`src/rtl/adder_share_ctrl_pkg.sv`:
```
// Shared types and constants for the shared-adder sequencer.
package adder_share_ctrl_pkg;
  localparam int DATA_W = 32;

  typedef enum logic [1:0] {
    S_IDLE = 2'd0,
    S_ADD  = 2'd1,
    S_RESP = 2'd2
  } state_e;

  typedef logic [DATA_W-1:0] word_t;
endpackage

```
`src/rtl/adder_share_ctrl_if.sv`:
```
// Requester and response channels of the shared-adder sequencer.
interface adder_share_ctrl_if #(
  parameter int N_REQ = 4,
  parameter int ID_W  = 2,
  parameter int CNT_W = 16
);
  logic [N_REQ-1:0]                                    req_valid;
  logic [N_REQ-1:0]                                    req_ready;
  logic [N_REQ-1:0][adder_share_ctrl_pkg::DATA_W-1:0]  req_a;
  logic [N_REQ-1:0][adder_share_ctrl_pkg::DATA_W-1:0]  req_b;
  logic                                                resp_valid;
  logic                                                resp_ready;
  logic [adder_share_ctrl_pkg::DATA_W-1:0]             resp_sum;
  logic [ID_W-1:0]                                     resp_id;
  logic                                                busy;
  logic [CNT_W-1:0]                                    op_count;

  modport slave (
    input  req_valid, req_a, req_b, resp_ready,
    output req_ready, resp_valid, resp_sum, resp_id, busy, op_count
  );

  modport master (
    output req_valid, req_a, req_b, resp_ready,
    input  req_ready, resp_valid, resp_sum, resp_id, busy, op_count
  );
endinterface

```
`src/rtl/_32bit_adder.sv`:
```
// Plain 32-bit adder; carry-out is not produced.
module _32bit_adder (
  input  logic [31:0] i_a,
  input  logic [31:0] i_b,
  output logic [31:0] o_sum
);
  assign o_sum = i_a + i_b;
endmodule

```
`src/rtl/rr_arbiter.sv`:
```
// Combinational round-robin arbiter: first valid requester above i_ptr wins.
module rr_arbiter #(
  parameter int N_REQ = 4,
  parameter int ID_W  = 2
) (
  input  logic [N_REQ-1:0] i_req_valid,
  input  logic [ID_W-1:0]  i_ptr,
  input  logic             i_en,
  output logic [N_REQ-1:0] o_gnt,
  output logic [ID_W-1:0]  o_gnt_idx
);
  logic [ID_W-1:0] w_idx;

  // Scan from farthest to nearest so the nearest candidate overwrites the rest.
  always_comb begin
    o_gnt     = '0;
    o_gnt_idx = '0;
    w_idx     = '0;
    if (i_en) begin
      for (int k = N_REQ; k >= 1; k--) begin
        w_idx = ID_W'((int'(i_ptr) + k) % N_REQ);
        if (i_req_valid[w_idx]) begin
          o_gnt        = '0;
          o_gnt[w_idx] = 1'b1;
          o_gnt_idx    = w_idx;
        end
      end
    end
  end
endmodule

```
`src/rtl/adder_share_ctrl.sv`:
```
// Time-multiplexes one 32-bit adder between N_REQ requesters with
// round-robin grant, registered operands and a single response channel.
module adder_share_ctrl
  import adder_share_ctrl_pkg::*;
#(
  parameter int N_REQ = 4,
  parameter int ID_W  = 2,
  parameter int CNT_W = 16
) (
  input  logic             clk,
  input  logic             rst_n,
  adder_share_ctrl_if.slave bus
);
  state_e           r_state, w_state_nxt;
  logic [ID_W-1:0]  r_ptr, r_id, w_gnt_idx;
  logic [N_REQ-1:0] w_gnt;
  word_t            r_op_a, r_op_b, r_sum, w_sum;
  logic [CNT_W-1:0] r_cnt;
  logic             w_arb_en, w_take, w_done;

  assign w_arb_en = (r_state == S_IDLE);
  assign w_take   = |w_gnt;
  assign w_done   = (r_state == S_RESP) && bus.resp_ready;

  rr_arbiter #(.N_REQ(N_REQ), .ID_W(ID_W)) u_arb (
    .i_req_valid (bus.req_valid),
    .i_ptr       (r_ptr),
    .i_en        (w_arb_en),
    .o_gnt       (w_gnt),
    .o_gnt_idx   (w_gnt_idx)
  );

  _32bit_adder u_add (
    .i_a   (r_op_a),
    .i_b   (r_op_b),
    .o_sum (w_sum)
  );

  always_ff @(posedge clk or negedge rst_n) begin
    if (!rst_n) r_state <= S_IDLE;
    else        r_state <= w_state_nxt;
  end

  always_comb begin
    w_state_nxt = r_state;
    unique case (r_state)
      S_IDLE:  if (w_take) w_state_nxt = S_ADD;
      S_ADD:   w_state_nxt = S_RESP;
      S_RESP:  if (bus.resp_ready) w_state_nxt = S_IDLE;
      default: w_state_nxt = S_IDLE;
    endcase
  end

  // Pointer starts at N_REQ-1 so requester 0 is searched first after reset.
  always_ff @(posedge clk or negedge rst_n) begin
    if (!rst_n) begin
      r_ptr  <= ID_W'(N_REQ - 1);
      r_id   <= '0;
      r_op_a <= '0;
      r_op_b <= '0;
      r_sum  <= '0;
      r_cnt  <= '0;
    end else begin
      if (w_take) begin
        r_op_a <= bus.req_a[w_gnt_idx];
        r_op_b <= bus.req_b[w_gnt_idx];
        r_id   <= w_gnt_idx;
        r_ptr  <= w_gnt_idx;
      end
      if (r_state == S_ADD) r_sum <= w_sum;
      if (w_done)           r_cnt <= r_cnt + 1'b1;
    end
  end

  assign bus.req_ready  = w_gnt;
  assign bus.resp_valid = (r_state == S_RESP);
  assign bus.resp_sum   = r_sum;
  assign bus.resp_id    = r_id;
  assign bus.busy       = (r_state != S_IDLE);
  assign bus.op_count   = r_cnt;
endmodule

```
`src/flat_wrapper.sv`:
```
// flat-port wrapper written by rule: the top's interface ports become plain ports
module adder_share_ctrl_flat import adder_share_ctrl_pkg::*;
#(
  parameter int N_REQ = 4,
  parameter int ID_W  = 2,
  parameter int CNT_W = 16
)
  (clk, rst_n, bus_req_valid, bus_req_a, bus_req_b, bus_resp_ready, bus_req_ready, bus_resp_valid, bus_resp_sum, bus_resp_id, bus_busy, bus_op_count);
  adder_share_ctrl_if #(.N_REQ(N_REQ), .ID_W(ID_W), .CNT_W(CNT_W)) bus_i ();
  input  logic clk;
  input  logic rst_n;
  input wire logic [$bits(bus_i.req_valid)-1:0] bus_req_valid;
  input wire logic [$bits(bus_i.req_a)-1:0] bus_req_a;
  input wire logic [$bits(bus_i.req_b)-1:0] bus_req_b;
  input wire logic [$bits(bus_i.resp_ready)-1:0] bus_resp_ready;
  output wire logic [$bits(bus_i.req_ready)-1:0] bus_req_ready;
  output wire logic [$bits(bus_i.resp_valid)-1:0] bus_resp_valid;
  output wire logic [$bits(bus_i.resp_sum)-1:0] bus_resp_sum;
  output wire logic [$bits(bus_i.resp_id)-1:0] bus_resp_id;
  output wire logic [$bits(bus_i.busy)-1:0] bus_busy;
  output wire logic [$bits(bus_i.op_count)-1:0] bus_op_count;
  assign bus_i.req_valid = bus_req_valid;
  assign bus_i.req_a = bus_req_a;
  assign bus_i.req_b = bus_req_b;
  assign bus_i.resp_ready = bus_resp_ready;
  assign bus_req_ready = bus_i.req_ready;
  assign bus_resp_valid = bus_i.resp_valid;
  assign bus_resp_sum = bus_i.resp_sum;
  assign bus_resp_id = bus_i.resp_id;
  assign bus_busy = bus_i.busy;
  assign bus_op_count = bus_i.op_count;
  adder_share_ctrl #(.N_REQ(N_REQ), .ID_W(ID_W), .CNT_W(CNT_W)) u_core (.clk(clk), .rst_n(rst_n), .bus(bus_i));
endmodule
```
`config.mk`:
```
export PLATFORM = ihp-sg13g2
export DESIGN_NAME = adder_share_ctrl_flat
export DESIGN_NICKNAME = d
export VERILOG_FILES = /design/src/rtl/adder_share_ctrl_pkg.sv /design/src/rtl/adder_share_ctrl_if.sv /design/src/rtl/_32bit_adder.sv /design/src/rtl/rr_arbiter.sv /design/src/rtl/adder_share_ctrl.sv /design/src/flat_wrapper.sv
export SDC_FILE = /design/constraint.sdc
export NUM_CORES = 1
export LEC_CHECK = 0
export ABC_AREA = 0
export BUFFER_PORTS_ARGS = -buffer_cell sg13g2_buf_2
export CORE_MARGIN = 25
export CORE_UTILIZATION = 53
export CTS_BUF_LIST = sg13g2_buf_4 sg13g2_buf_8
export DETAILED_ROUTE_END_ITERATION = 10
export GPL_ROUTABILITY_DRIVEN = 0
export PLACE_DENSITY_LB_ADDON = 0.3
export SYNTH_ARGS = -nofsm -noshare
export SYNTH_HDL_FRONTEND = slang
export SYNTH_SLANG_ARGS = --single-unit
export TNS_END_PERCENT = 10
```
`constraint.sdc`:
```
create_clock -name clk -period 2.6 [get_ports clk]
set_input_delay 0.26 -clock clk [delete_from_list [all_inputs] [get_ports clk]]
set_output_delay 0.26 -clock clk [all_outputs]
set_load 0.05 [all_outputs]
```
==> flow_summary.ini, run 1 <==
[finish]
utilization = 0.699
drive_gt1_frac = 0.296
final_nets = 1554
area_growth_pct = 30.0
fillCellCount = 1282
n_antenna_cell = 0

[logic_synthesis]
ys_top_cells_by_area = dfrbpq_1, mux2_1, nand2_1
synth-seq-cells = 118
yosys.area.top_type_share = 0.405
seq_area_frac_synth = 0.405
synth.top_cells.by_count = nand2_1, mux2_1, dfrbpq_1
ys_warn_count = 1
synthCells = 896
syn_nets = 1159
synthesis.area_mm2 = 0.0143
synth_ff_type = dfrbpq_1
yosysMostFrequentCell = nand2_1
synth_top_cell_by_area = dfrbpq_1
syn_avg_cell_area_um2 = 15.9
synth.distinct_cells = 34

[sta]
skew_ps = 7.70
finalCritPeriodShare = 0.887
layout_min_cycle_time_ps = 2310
relSlewSlack = 0.827
hold_viol = 0
worst_hold_slack_ps = 172
setup_ws_ps = 293
max_freq_mhz = 433
setup_tns_ps = 0
drv_fanout = 1
rsz0062_at_grt = no
slew_violations = 0
tightest_slew_ps = 434
setup_viol = 0

[power]
switching_share = 0.359
leakage_nw = 635
ir_drop_mv = 12.5
p_switching_mw = 4.08
intPower_mw = 7.31
p_per_area_mw_per_mm2 = 615
p_clk_frac = 0.179
total_power_mw = 11.4
p_comb_frac = 0.451
seq_power_share = 0.370

[cts]
numCtsBuffers = 49
cts_tree = done
cts_resized = 0
postCtsSetupBuffers = 0
cts_max_path_buffers = 3
htreeDepth = 5
clock_sinks = 118
clockRootBuffer = buf_8
clk_pin_slew_worst_paths_ps = 30
holdBufCountCts = 0
clock_latency_ps = 300

[routing]
dr_total_vias = 7650
drc_errors = 0
wl_per_cell_um = 28.9
routed_wirelength_um = 37600
wl_metal4_um = 1030
firstDrtPassIters = 5
ant_nets = 0
post_drt_via_cell_ratio = 5.89
drt-metal2-wl_um = 21100
dr_wl_metal3_um = 15400
dr.first_iter.drc_count = 489

[global_route]
first_global_vias = 7964
grt_usage = 0.106
grt_max_degree = 17
grt_first_pass_wirelength_um = 55300
antenna_found_initial = 0
grt_overflow_total = 0

[setup_path]
rr_endpoint = u_core.bus.resp_sum[31]$_DFFE_PN0P_
r2r-start = u_core.r_op_a[0]$_DFFE_PN0P_
worst_path_most_repeated_cell = o21ai_1
rr_worst_depth = 14
critPathBufInv = 0
critical_path_class = flop to flop
cp.required_ps = 2780
slowest_delay_ps = 290
endpoint_kind = flop
ff2ff_setup_slack_ps = 290
slowest_stage = nor4_2
crit_fanout = 5
crit_chain = a21oi_2, o21ai_1, a221oi_1, nor4_2, nor3_2, o21ai_1, a221oi_1, nor4_2, o21ai_1, and2_2, a221oi_1, nand2b_1, xnor2_1, o21ai_1
cp_data_arrival_time_ps = 2490
critPathTopFamily = compound AO/OA/AOI/OAI gates
crit_path_start_kind = flop

[placed_design]
dp_slack_ps = 342
portBuffers = 318
dp_hpwl_um = 31300

[floorplanning]
die_x_um = 214
start_util = 0.538
die_area_mm2 = 0.0458
num_rows = 43
nWellTaps = 0
coreArea_mm2 = 0.0265
num_io_pins = 319
die_h_um = 214

[run]
cap_viol_max_count = 0

[status]
outcome = finished with violations
violations = max-fanout violations

[hold_path]
hold_class = input port to flop
whs_endpoint = u_core.bus.op_count[1]$_DFFE_PN0P_
hold_start = bus_resp_ready
hold_path_depth = 3
==> how the worst max path moves through the flow <==
stage / startpoint / to / slack, ps / depth (start not counted)
finish: u_core.r_op_a[0]$_DFFE_PN0P_ / u_core.bus.resp_sum[31]$_DFFE_PN0P_ / 290 / 14
global route: u_core.r_op_a[6]$_DFFE_PN0P_ / u_core.bus.resp_sum[16]$_DFFE_PN0P_ / 130 / 14
CTS: u_core.r_op_a[0]$_DFFE_PN0P_ / u_core.bus.resp_sum[31]$_DFFE_PN0P_ / 330 / 14
detailed placement: u_core.r_op_a[0]$_DFFE_PN0P_ / u_core.bus.resp_sum[31]$_DFFE_PN0P_ / 340 / 14
global placement: u_core.r_op_a[0]$_DFFE_PN0P_ / u_core.bus.resp_sum[31]$_DFFE_PN0P_ / 390 / 14
floorplan: u_core.r_state[0]$_DFFE_PN0P_ / u_core.r_op_a[0]$_DFFE_PN0P_ / 510 / 8
==> cells by family (layout without fill, tap and decap cells) <==
logic type	count (synthesis)	count (layout)	share of synthesized area
simple gates	285	285	0.167
mux	128	128	0.163
compound gates	183	183	0.132
flops	118	118	0.405
xor+xnor	79	79	0.0804
buf+inv	103	506	0.0516
==> layer usage <==
metal	GRT usage	share of wire
Metal3	0.160	0.41
Metal5	0	0
Metal2	0.278	0.56
Metal4	0	0.027
==> per-stage QoR <==
stage | cell area [µm²] | std cells
floorplan | 14300 | 896
global placement | 17300 | 1240
detailed placement | 17300 | 1240
CTS | 18500 | 1299
global route | 18500 | 1299
finish | 18500 | 1299
==> power by group through the flow <==
stage | clock, mW | combinational (mW) | sequential [mW]
final | 2.04 | 5.14 | 4.21
after global routing | 2.14 | 5.64 | 4.29
after CTS | 2.05 | 5.15 | 4.21
after detailed placement | 0 | 5.13 | 4.21
after global placement | 0 | 5.04 | 4.17
after floorplan | 0 | 3.58 | 4.41
==> placed cells by master (no fill, tap or decap) <==
cell type and count:
nor2_1 28, inv_1 37, nor4_2 2, a21o_1 14
and2_1 6, nor2b_2 1, a21oi_2 2, xnor2_1 56
dfrbpq_1 118, buf_4 2, nor3_2 2, a221oi_1 8
buf_2 325, a21oi_1 23, or2_1 6, a22oi_1 67
nor3_1 6, and4_1 2, nor2b_1 1, mux2_1 128
a21o_2 1, o21ai_1 68, or4_1 1, and2_2 1
nand2b_1 8, and3_1 4, nand2_1 132, xor2_1 23
buf_8 49, nor4_1 3, buf_1 93, or3_1 1
nand3b_1 1, nand4_1 2, nand3_1 78
==> tightest hold or removal path: stages <==
cell and delay (ps):
buf_2 70, nand3_1 50, xnor2_1 50
==> state kept, by name (all words and copies together), names as in the netlist <==
name / flops
u_core.r_ptr: 2
u_core.r_op_b: 32
u_core.r_state: 2
u_core.bus.resp_id: 2
u_core.r_op_a: 32
u_core.bus.resp_sum: 32
u_core.bus.op_count: 16
==> area by class of cell <==
class | count | area (µm²) | share of cell area
clock buffers | 49 | 1160 | 0.0623
clock inverters | 10 | 54.4 | 0.00294
inverters | 27 | 147 | 0.00793
multi-input cells | 675 | 7750 | 0.418
flip-flops and latches | 118 | 5780 | 0.312
repair buffers | 420 | 3650 | 0.197
Power figures use the tool's default switching activity.
==> run 2: changes to the inputs <==
--- a/config.mk
+++ b/config.mk
@@ -8,7 +8,7 @@
 export ABC_AREA = 0
 export BUFFER_PORTS_ARGS = -buffer_cell sg13g2_buf_2
 export CORE_MARGIN = 25
-export CORE_UTILIZATION = 53
+export CORE_UTILIZATION = 32
 export CTS_BUF_LIST = sg13g2_buf_4 sg13g2_buf_8
 export DETAILED_ROUTE_END_ITERATION = 10
 export GPL_ROUTABILITY_DRIVEN = 0
==> constraint.sdc (replaced) <==
create_clock -name clk -period 2.2 [get_ports clk]
set_input_delay 0.22 -clock clk [delete_from_list [all_inputs] [get_ports clk]]
set_output_delay 0.22 -clock clk [all_outputs]
set_load 0.05 [all_outputs]
==> run 2 against run 1 <==
Effect of this change: the run still ends with max-fanout violations unresolved; total power increased by 21%; critical path type unchanged; routed wire length is 7.4% higher; via count grew 1.2%; worst hold slack worse by 26 ps; critical path depth up 1; sequential power increased by 18%; worst setup slack got worse by 280 ps; final area up 1.8%; clock-buffer cell count unchanged; fmax rose by 5.6%; largest power group unchanged; clock power increased by 18%.
==> flow_summary.ini, run 2 (synthesis results as in run 1) <==
[floorplanning]
start_util = 0.326
nWellTaps = 0
die_x_um = 261
die_area_mm2 = 0.0682
die_h_um = 261
num_rows = 55
coreArea_mm2 = 0.0437
num_io_pins = 319

[sta]
layout_min_cycle_time_ps = 2190
max_freq_mhz = 458
setup_ws_ps = 14.5
hold_viol = 0
setup_tns_ps = 0
skew_ps = 15.1
slew_violations = 0
worst_hold_slack_ps = 145
finalCritPeriodShare = 0.993
drv_fanout = 1
rsz0062_at_grt = yes
tightest_slew_ps = 332
setup_viol = 0
relSlewSlack = 0.868

[global_route]
first_global_vias = 8160
grt_first_pass_wirelength_um = 58200
grt_usage = 0.0749
antenna_found_initial = 0
grt_overflow_total = 0
grt_max_degree = 17

[cts]
clockRootBuffer = buf_8
clk_pin_slew_worst_paths_ps = 20
clock_sinks = 118
cts_max_path_buffers = 3
numCtsBuffers = 49
htreeDepth = 5
cts_tree = done
clock_latency_ps = 310
holdBufCountCts = 0

[setup_path]
slowest_delay_ps = 210
r2r-start = u_core.r_op_a[7]$_DFFE_PN0P_
rr_endpoint = u_core.bus.resp_sum[16]$_DFFE_PN0P_
endpoint_kind = flop
slowest_stage = dfrbpq_1
crit_path_start_kind = flop
ff2ff_setup_slack_ps = 10
rr_worst_depth = 15
cp_data_arrival_time_ps = 2370
cp.required_ps = 2390
critPathTopFamily = compound AO/OA/AOI/OAI gates
crit_fanout = 4
worst_path_most_repeated_cell = o21ai_1
critPathBufInv = 1
critical_path_class = flop to flop
crit_chain = xnor2_1, nor4_2, o21ai_1, o21ai_1, buf_1, nor3_1, o21ai_1, o21ai_1, nand3_1, a21o_2, o21ai_1, nand3_1, a21oi_2, xnor2_1, o21ai_1

[finish]
design_area_mm2 = 0.0189
n_antenna_cell = 0
drive_gt1_frac = 0.305
fillCellCount = 2731
utilization = 0.432
instances_no_fill = 1330
layout_commonest_cell = buf_2
final_nets = 1585
layout_common_cells = buf_2, nand2_1, mux2_1, buf_1, dfrbpq_1
area_growth_pct = 32.3

[routing]
drc_errors = 0
routed_wirelength_um = 40400
ant_nets = 0
dr_total_vias = 7745
post_drt_via_cell_ratio = 5.82
dr.first_iter.drc_count = 278
firstDrtPassIters = 4
wl_per_cell_um = 30.3

[placed_design]
dp_hpwl_um = 33500
dp_slack_ps = -125
placed_cell_area_mm2 = 0.0175
place_inst = 1253
portBuffers = 318

[power]
ir_drop_mv = 27.4
p_per_area_mw_per_mm2 = 733
total_power_mw = 13.8
leakage_nw = 1670

[hold_path]
hold_class = input port to flop
hold_path_depth = 3
hold_start = bus_resp_ready
whs_endpoint = u_core.bus.op_count[1]$_DFFE_PN0P_

[run]
cap_viol_max_count = 0

[status]
violations = max-fanout violations
outcome = finished with violations
run 2: cell types whose count changed in the layout (fill, tap and decap cells not counted), sizes merged:
cell | previous run | this run
buf | 469 | 500
run 2: layout make-up:
cell class                      count  area (µm²)  share of cell area
Clock inverter                     10        54.4             0.00288
Multi-Input combinational cell    675        7770               0.412
Timing Repair Buffer              451        3960               0.210
Inverter                           27         147             0.00778
Clock buffer                       49        1160              0.0612
Sequential cell                   118        5790               0.307
run 2: worst max-delay path by stage:
| stage | startpoint | slack, ps | cells after the start | to |
|---|---|---|---|---|
| after floorplan | u_core.r_state[0]$_DFFE_PN0P_ | 110 | 8 | u_core.r_op_a[0]$_DFFE_PN0P_ |
| after detailed placement | u_core.r_op_b[0]$_DFFE_PN0P_ | -120 | 15 | u_core.bus.resp_sum[31]$_DFFE_PN0P_ |
| after global routing | u_core.r_op_a[8]$_DFFE_PN0P_ | -140 | 16 | u_core.bus.resp_sum[31]$_DFFE_PN0P_ |
| final | u_core.r_op_a[7]$_DFFE_PN0P_ | 10 | 15 | u_core.bus.resp_sum[16]$_DFFE_PN0P_ |
| after global placement | u_core.r_op_a[0]$_DFFE_PN0P_ | -90 | 15 | u_core.bus.resp_sum[31]$_DFFE_PN0P_ |
| after CTS | u_core.r_op_a[10]$_DFFE_PN0P_ | 1 | 15 | u_core.bus.resp_sum[31]$_DFFE_PN0P_ |
run 2: power breakdown:
group / internal [mW] / total [mW] / switching (mW)
clock network: 1.64 / 2.41 / 0.773
registers: 4.35 / 4.96 / 0.605
logic: 2.86 / 6.46 / 3.60
total: 8.85 / 13.8 / 4.98
run 2: worst reg2reg max path, stage by stage (launching register included):
cell and delay [ps]:
dfrbpq_1 210, xnor2_1 200, nor4_2 80, o21ai_1 140
o21ai_1 160, buf_1 110, nor3_1 100, o21ai_1 100
o21ai_1 160, nand3_1 120, a21o_2 170, o21ai_1 150
nand3_1 130, a21oi_2 90, xnor2_1 90, o21ai_1 60
run 2: layer usage:
layer	up-vias	routed length (µm)	global-route usage
Metal1	4102	-	-
Metal5	-	0	0
Metal4	0	483	0.000378
Metal3	82	17600	0.120
Metal2	3561	22300	0.186
run 2: timing repair:
action,CTS,global route
setup buffers,2,16
pin swaps,5,12
gates resized for setup,1,11
endpoints found under the setup margin,2,6
